[config.mk]
export PLATFORM = ihp-sg13g2
export DESIGN_NAME = stg_wb
export DESIGN_NICKNAME = d
export VERILOG_FILES = /design/src/rtl/stg_wb.sv
export SDC_FILE = /design/constraint.sdc
export NUM_CORES = 1
export LEC_CHECK = 0
export ABC_AREA = 1
export BUFFER_PORTS_ARGS = -buffer_cell sg13g2_buf_2
export CAP_MARGIN = 5
export CORE_ASPECT_RATIO = 0.75
export CORE_MARGIN = 18
export CORE_UTILIZATION = 33
export DETAILED_ROUTE_END_ITERATION = 6
export SYNTH_ARGS = -nofsm -noshare
export SYNTH_HDL_FRONTEND = slang
export SYNTH_SLANG_ARGS = --single-unit
[constraint.sdc]
create_clock -name iw_clk -period 5.4 [get_ports iw_clk]
set_input_delay 0 -clock iw_clk [delete_from_list [all_inputs] [get_ports iw_clk]]
set_output_delay 0 -clock iw_clk [all_outputs]
set_load 0.02 [all_outputs]
[src/rtl/stg_wb.sv]
// Write-back stage: registers the MO payload, drives the GP/SR/AR register-file
// write ports, counts retired instructions and halts architectural updates after a HALT.
module stg_wb #(
  parameter int P_RETIRE_W  = 48,
  parameter int HBIT_ADDR   = 47,
  parameter int HBIT_DATA   = 23,
  parameter int HBIT_OPC    = 7,
  parameter int HBIT_TGT_GP = 3,
  parameter int HBIT_TGT_SR = 3,
  parameter int HBIT_TGT_AR = 3,
  parameter logic [HBIT_OPC:0] OPC_NOP  = '0,
  parameter logic [HBIT_OPC:0] OPC_HALT = 1
) (
  input  logic                   iw_clk,
  input  logic                   iw_rst,
  input  logic [HBIT_ADDR:0]     iw_pc,
  input  logic [HBIT_DATA:0]     iw_instr,
  input  logic [HBIT_OPC:0]      iw_opc,
  input  logic [HBIT_TGT_GP:0]   iw_tgt_gp,
  input  logic                   iw_tgt_gp_we,
  input  logic [HBIT_TGT_SR:0]   iw_tgt_sr,
  input  logic                   iw_tgt_sr_we,
  input  logic [HBIT_TGT_AR:0]   iw_tgt_ar,
  input  logic                   iw_tgt_ar_we,
  input  logic [HBIT_DATA:0]     iw_result,
  input  logic [HBIT_ADDR:0]     iw_sr_result,
  input  logic [HBIT_ADDR:0]     iw_ar_result,
  input  logic                   iw_stall,
  input  logic                   iw_resume,
  output logic                   ow_gp_we,
  output logic [HBIT_TGT_GP:0]   ow_gp_addr,
  output logic [HBIT_DATA:0]     ow_gp_data,
  output logic                   ow_sr_we,
  output logic [HBIT_TGT_SR:0]   ow_sr_addr,
  output logic [HBIT_ADDR:0]     ow_sr_data,
  output logic                   ow_ar_we,
  output logic [HBIT_TGT_AR:0]   ow_ar_addr,
  output logic [HBIT_ADDR:0]     ow_ar_data,
  output logic [HBIT_ADDR:0]     ow_pc,
  output logic [HBIT_DATA:0]     ow_instr,
  output logic [HBIT_OPC:0]      ow_opc,
  output logic                   ow_retired,
  output logic [P_RETIRE_W-1:0]  ow_retire_cnt,
  output logic                   ow_halted
);

  typedef enum logic {S_RUN, S_HALT} state_t;

  state_t state;
  logic   is_halt;
  logic   is_nop;

  assign is_halt = (iw_opc == OPC_HALT);
  assign is_nop  = (iw_opc == OPC_NOP);

  // Write enables and the retire pulse default low every cycle so that a held
  // payload (stall or HALT) can never be written twice.
  always_ff @(posedge iw_clk or negedge iw_rst) begin
    if (!iw_rst) begin
      state         <= S_RUN;
      ow_gp_we      <= 1'b0;
      ow_gp_addr    <= '0;
      ow_gp_data    <= '0;
      ow_sr_we      <= 1'b0;
      ow_sr_addr    <= '0;
      ow_sr_data    <= '0;
      ow_ar_we      <= 1'b0;
      ow_ar_addr    <= '0;
      ow_ar_data    <= '0;
      ow_pc         <= '0;
      ow_instr      <= '0;
      ow_opc        <= '0;
      ow_retired    <= 1'b0;
      ow_retire_cnt <= '0;
      ow_halted     <= 1'b0;
    end else begin
      ow_gp_we   <= 1'b0;
      ow_sr_we   <= 1'b0;
      ow_ar_we   <= 1'b0;
      ow_retired <= 1'b0;
      case (state)
        S_RUN: begin
          if (!iw_stall) begin
            ow_pc      <= iw_pc;
            ow_instr   <= iw_instr;
            ow_opc     <= iw_opc;
            ow_gp_addr <= iw_tgt_gp;
            ow_gp_data <= iw_result;
            ow_sr_addr <= iw_tgt_sr;
            ow_sr_data <= iw_sr_result;
            ow_ar_addr <= iw_tgt_ar;
            ow_ar_data <= iw_ar_result;
            ow_gp_we   <= iw_tgt_gp_we & ~is_halt;
            ow_sr_we   <= iw_tgt_sr_we & ~is_halt;
            ow_ar_we   <= iw_tgt_ar_we & ~is_halt;
            if (!is_nop) begin
              ow_retired    <= 1'b1;
              ow_retire_cnt <= ow_retire_cnt + 1'b1;
            end
            if (is_halt) begin
              state     <= S_HALT;
              ow_halted <= 1'b1;
            end
          end
        end
        S_HALT: begin
          // Resume is honoured even under stall; acceptance then waits for stall to drop.
          if (iw_resume) begin
            state     <= S_RUN;
            ow_halted <= 1'b0;
          end
        end
        default: state <= S_RUN;
      endcase
    end
  end

endmodule
* After elaboration in Yosys (flattened, before gate mapping)
Index checks and enable logic that the tools add are counted.
** Cells by class
- Reductions and logical operators :: 4
- Eq/ne operators :: 4
- Mux-type cells :: 17
- Add/subtract/negate cells :: 1
- Bitwise gates (word level) :: 7
** Operator list (number)
- $add A48 B1 Y48 const B :: 1
- $mux W1 :: 15
- $eq A8 B1 Y1 const B :: 1
- $logic_not A8 Y1 :: 1
- $ne A2 B2 Y1 const B :: 3
- $reduce_and A3 Y1 :: 2
- $not A1 Y1 :: 4
- $pmux W1 S2 :: 2
- $and A1 B1 Y1 :: 3
- $reduce_and A2 Y1 :: 1
** Word-level totals
- Bits of input ports :: 219
- Word-level logic and storage cells :: 49
- Flip-flop bits (word level) :: 266
- Output and inout port bits :: 265

* Logic depth before layout (Yosys ltp)
Gate-level depths: netlist of the first run.
- Depth in word-level cells :: 5
- Depth in mapped cells :: 15
- Gate-level depth less buffers :: 13

* Worst setup path before layout of the first run
No wires, ideal clock.
- Kind :: reg-to-reg
- Start :: reg ow_retire_cnt[1]
- End :: reg ow_retire_cnt[42]
- Required time :: 5.275 ns
- Arrival :: 1.929 ns
- Period minus slack after synthesis :: 2.054 ns
- Path buffers :: 0
- Setup time :: 0.125 ns
- Cell stages (with the launch flop) :: 13
- Path slack :: 3.346 ns
- Path through :: dfrbpq_1 nand2_2 nor2_2 nand2_2 nor2_2 nand4_1 nor3_2 nand4_1 nor3_2 nand3_1 nor3_2 nand3_1 xnor2_1
** On the way
- Longest elaborated chain between the ends :: 1
** RTL lines
- from (decl) :: line 43 : output logic [P_RETIRE_W-1:0] ow_retire_cnt,
- from (signal assigned) :: line 98 : ow_retire_cnt <= ow_retire_cnt + 1'b1;
- $add A48 B1 Y48 :: line 98
No other way between the ends.
A chain may end at the register's enable or synchronous reset.

* Final worst setup path of the first run
- Start :: reg state
- End :: reg ow_retire_cnt[43]
** On the way
- Longest elaborated chain between the ends :: 2
** RTL lines
- from (decl) :: line 49 : state_t state;
- from (signal assigned) :: line 60 : state <= S_RUN;
- from (signal assigned) :: line 101 : state <= S_HALT;
- from (signal assigned) :: line 109 : state <= S_RUN;
- $not A1 Y1 (no line)
- $reduce_and A3 Y1 (no line)
No other way between the ends.

==> results.cfg, run 1 <==
[outcome]
status = completed

[floorplanning]
pin_count = 484
core_um2 = 56200
die_area_um2 = 75900
start_util = 0.336
die_y_um = 243
rows = 54
nWellTaps = 0
fp.dieW_um = 312

[placement]
placed_area_um2 = 23600
port_buffers = 483
dp_hpwl_um = 38500
place_ws_ns = 2.59
gp_congestion = 0.593

[detailed_routing]
num_vias = 8493
ant_nets = 0
post-route-drc-count = 0
first_pass_iters = 4
wl_per_cell_um = 35.1
drt_iter0_markers = 412
totalWireLength_um = 53100
avgViaCountPerCell = 5.61

[sta]
timing.final.ws_setup_ns = 2.59
finalSetupViolCount = 0
slew_headroom = 0.804
drv_slew = 0
fin_worst_skew_ns = 0.00725
fin_crit_sh = 0.520
max_slew.worst_pin.slew_ns = 0.492
tns_ns = 0
drv_fanout = 0
grt_setup_unrepaired = no
hold_viol = 0
fmax_ghz = 0.356
finalCriticalPeriod_ns = 2.81

[power]
leakagePower_nw = 1990
pwr-share-comb = 0.122
p_clk_frac = 0.337
p_switching_w = 0.000987
power.share.sequential = 0.541
total_power_w = 0.00540
peakVddDrop_uv = 3360
swShare = 0.183
intPower_w = 0.00441
power_density_nw_per_um2 = 184

[clock_network]
cts_max_level = 3
cts_made_buffers = 43
cts_resized = 0
cts_tree = done
clock-root-buffer = buf_8
insertion_delay_ns = 0.31
cts.sinks = 266
clkSlewWorstSetupHoldPaths_ns = 0.03
clockBufferDepth = 3

[cells_and_area]
n_fill_cell = 2836
finalNetCount = 1727
final_area_um2 = 29400
antenna-diode-count = 0
drive_gt1_frac = 0.358
area_growth_pct = 55.5

[global_route]
grt_max_degree = 9
grt_first_pass_wirelength_um = 77200
grt.overflow.total = 0
grt_pass1_vias = 9422
antenna_found_initial = 0
track_usage = 0.0892

[worst_setup_path]
path_max_fanout = 8
worstPathRequired_ns = 5.59
setup.worst_path.end_class = flip-flop
setup.worst_path.class = flip-flop to flip-flop
crit_arrival_ns = 2.99
start_kind = flip-flop

[synthesis]
yosysSeqAreaShare = 0.691
syn_nets = 925
synth_cell_types = 22
netlist.area_leader.share = 0.691
synthTopCellsByArea = dfrbpq_1, mux2_1, xnor2_1, nand2_1, inv_1
yosysWarnings = 1
syn_inst = 706
avgSynthCellArea_um2 = 26.7
synth_top_area_cell = dfrbpq_1
syn_area_um2 = 18900
ys_ff_latch = 266

[hold_path]
hold_path_class = primary input to flip-flop

[run]
drv_cap = 0
[final cells by class]
class,count,area (um2),area share
inverters,38,207,0.00705
repair buffers,784,8610,0.293
clock buffers,50,2070,0.0706
flip-flops and latches,266,13000,0.444
multi-input cells,375,5440,0.185
[cells in the mapped netlist]
cell and count:
dfrbpq_1 266, nor4_2 1, nand2_2 2, nor2b_1 12
mux2_1 208, nand4_1 8, nor4_1 6, and3_1 1
xnor2_1 19, buf_1 26, nor2_1 19, o21ai_1 4
nand2_1 33, xor2_1 12, buf_2 1, nand3_1 15
a21oi_1 15, nor3_1 13, nor3_2 3, inv_1 38
nor2_2 3, nand2b_1 1
[stage by stage]
stage | hold WS [ns] | instances | util
2_1_floorplan | 0.0738 | 706 | -
3_3_place_gp | 0.152 | 1238 | 0.420
3_5_place_dp | 0.151 | 1238 | 0.420
4_1_cts | 0.213 | 1513 | 0.522
5_1_grt | 0.209 | 1513 | 0.522
6_report | 0.246 | 1513 | 0.522
[sequential cells by signal, summed over array words and instances, names as in the netlist]
register,flops
ow_ar_addr,4
ow_ar_data,48
ow_ar_we,1
ow_gp_addr,4
ow_gp_data,24
ow_gp_we,1
ow_halted,1
ow_instr,24
ow_opc,8
ow_pc,48
ow_retire_cnt,48
ow_retired,1
ow_sr_addr,4
ow_sr_data,48
ow_sr_we,1
state,1
[critical path, cell delays in order, from the launching register on]
cell and delay (ns):
dfrbpq_1 0.19, nor2_2 0.18, nor2b_1 0.36, nand4_1 0.30
nor3_2 0.21, nand4_1 0.33, nor3_2 0.25, nand4_1 0.41
nor3_1 0.27, nand2_1 0.09, nand2_1 0.05, nand2_1 0.04
[placed cells by master (no fill, tap or decap), drive strengths merged, types with 16 or more instances in the layout]
master | synthesis | routed
dlygate4sd3 | 0 | 225
nand2 | 35 | 35
xnor2 | 19 | 19
nor2 | 22 | 22
nor3 | 16 | 16
inv | 38 | 38
buf | 27 | 609
mux2 | 208 | 208
dfrbpq | 266 | 266
[cell families (layout without fill, tap and decap cells)]
kind of cell | after synthesis | after routing | synth area share
DFF | 266 | 266 | 0.691
muxes | 208 | 208 | 0.200
buffers and inverters | 65 | 872 | 0.0214
xor gates and xnor gates | 31 | 31 | 0.0238
AOI/OAI and AO/OA | 19 | 19 | 0.00913
and+or+nand+nor | 117 | 117 | 0.0551
[power by group through the flow]
stage	clock, W	sequential, W	combinational (W)
2_1_floorplan	0	0.00303	0.000149
3_3_place_gp	0	0.00293	0.000547
3_5_place_dp	0	0.00293	0.000547
4_1_cts	0.00183	0.00292	0.000654
5_1_grt	0.00191	0.00293	0.000698
6_report	0.00182	0.00292	0.000660
[what timing repair did]
action,CTS,global route
hold buffers,225,0
setup buffers,0,0
hold endpoints to repair,220,0
[routing by layer]
layer	routed length [um]	global-route usage	share of wire
Metal5	9	0	0.00017
Metal4	774	0.00183	0.015
Metal3	23900	0.145	0.45
Metal2	28500	0.218	0.54
[path summary, 6_finish.rpt]
kind	start	endpoint	slack (ns)	cells past startpoint
worst min-delay path	iw_instr[16]	ow_instr[16]$_DFFE_PN0P_	0.25	3
min in group asynchronous	iw_rst	ow_ar_data[20]$_DFFE_PN0P_	0.34	2
worst max register to register	state$_DFF_PN0_	ow_retire_cnt[43]$_DFFE_PN0P_	2.59	11
max in group asynchronous	iw_rst	ow_retire_cnt[16]$_DFFE_PN0P_	3.68	8
worst min register to register	ow_retire_cnt[47]$_DFFE_PN0P_	ow_retire_cnt[47]$_DFFE_PN0P_	0.28	1
worst max-delay path	state$_DFF_PN0_	ow_retire_cnt[43]$_DFFE_PN0P_	2.59	11
No activity file was read; power rests on OpenSTA's default activity.
==> run 2, diff against run 1 <==
==> constraint.sdc (replaced) <==
create_clock -name iw_clk -period 2.9 [get_ports iw_clk]
set_input_delay 0 -clock iw_clk [delete_from_list [all_inputs] [get_ports iw_clk]]
set_output_delay 0 -clock iw_clk [all_outputs]
set_load 0.02 [all_outputs]
==> run 2 against run 1 <==
Via count up 0.57%. Highest routed layer is now Metal4. Setup slack worse by 2.2 ns. Combinational power up 86%. Critical endpoint is now ow_retire_cnt[42]$_DFFE_PN0P_. Power up 86%. Routed wire length up 0.55%. Clock power up 87%.
==> results.cfg, run 2 (synthesis results as in run 1) <==
[run]
drv_cap = 0

[global_route]
antenna_found_initial = 0
grt_first_pass_wirelength_um = 75900
grt.overflow.total = 0
grt_max_degree = 9
track_usage = 0.0886
grt_pass1_vias = 9287

[clock_network]
cts_tree = done
clockBufferDepth = 3
insertion_delay_ns = 0.31
clock-root-buffer = buf_8
clkSlewWorstSetupHoldPaths_ns = 0.03
cts_made_buffers = 43
cts_max_level = 3
cts.sinks = 266

[sta]
tns_ns = 0
fin_crit_sh = 0.862
finalSetupViolCount = 0
slew_headroom = 0.812
drv_fanout = 0
hold_viol = 0
grt_setup_unrepaired = no
finalCriticalPeriod_ns = 2.50
fin_worst_skew_ns = 0.0124
fmax_ghz = 0.400
max_slew.worst_pin.slew_ns = 0.473
drv_slew = 0
hold_slack_ns = 0.0973

[floorplanning]
die_area_um2 = 75900
rows = 54
fp.dieW_um = 312
core_um2 = 56200
die_y_um = 243
pin_count = 484
nWellTaps = 0
start_util = 0.336

[cells_and_area]
antenna-diode-count = 0
drive_gt1_frac = 0.359
finalNetCount = 1732
layout_common_cells = buf_2, dfrbpq_1, dlygate4sd3_1
final_common_cell = buf_2
area_growth_pct = 55.7
final_area_um2 = 29400

[detailed_routing]
totalWireLength_um = 53400
post-route-drc-count = 0
num_vias = 8541
drt_iter0_markers = 442
ant_nets = 0
avgViaCountPerCell = 5.63
first_pass_iters = 4
wl_per_cell_um = 35.2

[worst_setup_path]
crit_arrival_ns = 2.69
cp_cell_sequence = nor2_2 -> nor2b_1 -> nand4_1 -> nor3_2 -> nand4_1 -> nor3_2 -> nand3_1 -> nor3_2 -> nand3_1 -> xnor2_1
slowest_delay_ns = 0.31
slowest_stage = nand4_1
worstPathRequired_ns = 3.09
setup.worst_path.class = flip-flop to flip-flop
setup.worst_path.end_class = flip-flop
timing.critical_path.mode_cell = nor3_2
start_kind = flip-flop
path_max_fanout = 6

[hold_path]
hold_path_class = primary input to flip-flop

[placement]
port_buffers = 483
gp_congestion = 0.598
placed_area_um2 = 23600
dp_hpwl_um = 39100

[power]
power_density_nw_per_um2 = 342
peakVddDrop_uv = 4610
leakagePower_nw = 1990

[outcome]
status = completed
run 2: final timing paths:
| kind | start | end | slack, ns | cells after the start |
|---|---|---|---|---|
| max | state$_DFF_PN0_ | ow_retire_cnt[42]$_DFFE_PN0P_ | 0.40 | 10 |
| min | iw_stall | ow_opc[0]$_DFFE_PN0P_ | 0.1 | 5 |
| max reg2reg | state$_DFF_PN0_ | ow_retire_cnt[42]$_DFFE_PN0P_ | 0.40 | 10 |
| min reg2reg | ow_retire_cnt[47]$_DFFE_PN0P_ | ow_retire_cnt[47]$_DFFE_PN0P_ | 0.28 | 1 |
| max in group asynchronous | iw_rst | ow_gp_data[13]$_DFFE_PN0P_ | 2.01 | 5 |
| min in group asynchronous | iw_rst | ow_ar_data[14]$_DFFE_PN0P_ | 0.11 | 2 |
run 2: worst max-delay path: cells and delay by family, from the launching register on:
kind	cells	cell delay (ns)
simple gates	9	2.08
xor+xnor	1	0.11
flops	1	0.20
run 2: layout make-up:
| type | count | area, um2 |
|---|---|---|
| Clock buffer | 50 | 2070 |
| Fill cell | 2836 | 26900 |
| Multi-Input combinational cell | 375 | 5440 |
| Inverter | 38 | 207 |
| Timing Repair Buffer | 789 | 8630 |
| Sequential cell | 266 | 13000 |
run 2: per-layer routing:
| metal | part of all wire | up-vias | track usage | wire length, um |
|---|---|---|---|---|
| Metal1 | - | 4266 | - | - |
| Metal2 | 0.52 | 4149 | 0.214 | 28000 |
| Metal3 | 0.46 | 126 | 0.147 | 24500 |
| Metal4 | 0.017 | 0 | 0.000972 | 909 |
| Metal5 | 0 | - | 0 | 0 |
run 2: timing repair:
| action | CTS | global route |
|---|---|---|
| gates resized for setup | 0 | 0 |
| setup buffers | 0 | 3 |
| hold buffers | 223 | 0 |
| endpoints found under the setup margin | 0 | 5 |
| hold endpoints to repair | 217 | 0 |
run 2: power by group:
| group | internal (W) | total, W | switching (W) |
|---|---|---|---|
| Sequential | 0.00530 | 0.00543 | 0.000133 |
| Combinational | 0.000637 | 0.00123 | 0.000588 |
| Clock | 0.00227 | 0.00340 | 0.00113 |
| Total | 0.00821 | 0.0101 | 0.00185 |
run 2: metrics by stage:
stage	total power (W)	cells	util	setup slack (ns)
2_1_floorplan	0.00592	706	-	0.846
4_1_cts	0.0101	1515	0.522	0.202
6_report	0.0101	1518	0.522	0.399
3_3_place_gp	0.00648	1242	0.420	0.340
3_5_place_dp	0.00648	1242	0.420	0.214
5_1_grt	0.0103	1518	0.522	0.0841
==> run 3, diff against run 2 <==
--- a/config.mk
+++ b/config.mk
@@ -7,11 +7,13 @@
 export LEC_CHECK = 0
 export ABC_AREA = 1
 export BUFFER_PORTS_ARGS = -buffer_cell sg13g2_buf_2
-export CAP_MARGIN = 5
+export CAP_MARGIN = 20
 export CORE_ASPECT_RATIO = 0.75
 export CORE_MARGIN = 18
 export CORE_UTILIZATION = 33
 export DETAILED_ROUTE_END_ITERATION = 6
+export SETUP_SLACK_MARGIN = 0.5
+export SLEW_MARGIN = 15
 export SYNTH_ARGS = -nofsm -noshare
 export SYNTH_HDL_FRONTEND = slang
 export SYNTH_SLANG_ARGS = --single-unit
==> run 3 against run 2 <==
Sequential cell count stayed put. First-iteration DRC count fell by 9.3%. Non-clock buffer count is 7 higher. Critical path depth rose by 2. Fmax is 13% higher. Final cell count grew 0.46%. Final area grew 0.23%. Combinational power hardly changed. Routed wire length rose by 0.21%. Sequential power is essentially flat. Count of clock-buffer cells in the layout stayed put. Critical endpoint unchanged. Largest power group unchanged. Highest routed layer unchanged.
==> results.cfg, run 3 (synthesis results as in run 1) <==
[power]
intPower_w = 0.00821
p_clk_frac = 0.338
peakVddDrop_uv = 4610
swShare = 0.184
leakagePower_nw = 1980
power_density_nw_per_um2 = 342
pwr-share-comb = 0.122
power.share.sequential = 0.540
p_switching_w = 0.00185

[detailed_routing]
num_vias = 8534
totalWireLength_um = 53500
post-route-drc-count = 0
ant_nets = 0
drt_iter0_markers = 401
first_pass_iters = 4
avgViaCountPerCell = 5.60
wl_per_cell_um = 35.1

[floorplanning]
pin_count = 484
die_y_um = 243
core_um2 = 56200
fp.dieW_um = 312
die_area_um2 = 75900
start_util = 0.336
rows = 54
nWellTaps = 0

[sta]
grt_setup_unrepaired = no
fmax_ghz = 0.452
finalSetupViolCount = 0
tns_ns = 0
slew_headroom = 0.816
hold_viol = 0
timing.final.ws_setup_ns = 0.686
fin_worst_skew_ns = 0.0124
max_slew.worst_pin.slew_ns = 0.462
drv_slew = 0
drv_fanout = 0
fin_crit_sh = 0.763
finalCriticalPeriod_ns = 2.21
hold_slack_ns = 0.102

[placement]
dp_hpwl_um = 39100
port_buffers = 483
gp_congestion = 0.598
place_ws_ns = 0.214
placed_area_um2 = 23600

[clock_network]
cts.sinks = 266
clkSlewWorstSetupHoldPaths_ns = 0.03
clockBufferDepth = 3
cts_tree = done
cts_max_level = 3
insertion_delay_ns = 0.31
cts_made_buffers = 43
clock-root-buffer = buf_8

[worst_setup_path]
reg2reg_setup_slack_ns = 0.69
timing.rr.end = ow_retire_cnt[42]$_DFFE_PN0P_
setup.worst_path.end_class = flip-flop
rr_worst_depth = 12
crit_arrival_ns = 2.40
worstPathRequired_ns = 3.09
setup.worst_path.class = flip-flop to flip-flop
start_kind = flip-flop
path_max_fanout = 6
rr_startpoint = state$_DFF_PN0_

[outcome]
status = completed

[cells_and_area]
n_fill_cell = 2835
finalNetCount = 1739
final_common_cell = buf_2
drive_gt1_frac = 0.359
layout_common_cells = buf_2, dfrbpq_1, dlygate4sd3_1
utilization = 0.524
final_area_um2 = 29400
area_growth_pct = 56.0
antenna-diode-count = 0

[run]
drv_cap = 0

[hold_path]
hold_path_class = primary input to flip-flop
min-delay-start = iw_stall
hold_path_end = ow_opc[0]$_DFFE_PN0P_
holdPathStages = 5

[global_route]
grt_first_pass_wirelength_um = 76100
grt.overflow.total = 0
grt_max_degree = 9
antenna_found_initial = 0
grt_pass1_vias = 9319
track_usage = 0.0888
-- run 3: critical path, stage by stage, from the launching register on --
cell and delay [ns]:
dfrbpq_1 0.20, nor2_2 0.16, nor2b_2 0.20, nand4_1 0.22
nor3_2 0.21, nand4_1 0.23, nor3_2 0.20, buf_1 0.11
nand3_1 0.08, buf_4 0.10, nor3_2 0.15, nand3_1 0.13
xnor2_1 0.11
-- run 3: worst max-delay path by stage --
stage,startpoint,endpoint,cells after the start
2_1_floorplan,ow_retire_cnt[1]$_DFFE_PN0P_,ow_retire_cnt[42]$_DFFE_PN0P_,12
3_3_place_gp,state$_DFF_PN0_,ow_retire_cnt[43]$_DFFE_PN0P_,11
3_5_place_dp,state$_DFF_PN0_,ow_retire_cnt[43]$_DFFE_PN0P_,11
4_1_cts,state$_DFF_PN0_,ow_retire_cnt[42]$_DFFE_PN0P_,10
5_1_grt,state$_DFF_PN0_,ow_retire_cnt[42]$_DFFE_PN0P_,12
6_report,state$_DFF_PN0_,ow_retire_cnt[42]$_DFFE_PN0P_,12
-- run 3: area by class of cell --
| type | instances | area [um2] | area share |
|---|---|---|---|
| Clock buffer | 50 | 2070 | 0.0704 |
| Inverter | 38 | 207 | 0.00702 |
| Multi-Input combinational cell | 375 | 5440 | 0.185 |
| Sequential cell | 266 | 13000 | 0.443 |
| Timing Repair Buffer | 796 | 8690 | 0.295 |
-- run 3: metrics by stage --
step                      cells  total power [W]
final                      1525           0.0101
after global routing       1525           0.0103
after CTS                  1518           0.0101
after detailed placement   1242          0.00648
after global placement     1242          0.00648
after floorplan             706          0.00592
-- run 3: per-layer routing --
layer	routed length [um]	track usage	vias up
Metal1	-	-	4282
Metal2	28000	0.214	4136
Metal3	24600	0.148	116
Metal4	851	0.000972	0
Metal5	0	0	-
-- run 3: power by group through the flow --
stage	combinational (W)	clock (W)	sequential, W
2_1_floorplan	0.000278	0	0.00565
3_3_place_gp	0.00103	0	0.00545
3_5_place_dp	0.00102	0	0.00546
4_1_cts	0.00122	0.00342	0.00543
5_1_grt	0.00130	0.00357	0.00546
6_report	0.00123	0.00340	0.00543
-- run 3: repair_timing --
action	4_1_cts	5_1_grt
pin swaps	2	3
setup buffers	3	7
endpoints found under the setup margin	14	18
hold endpoints to repair	217	0
gates resized for setup	0	1
hold buffers	223	0
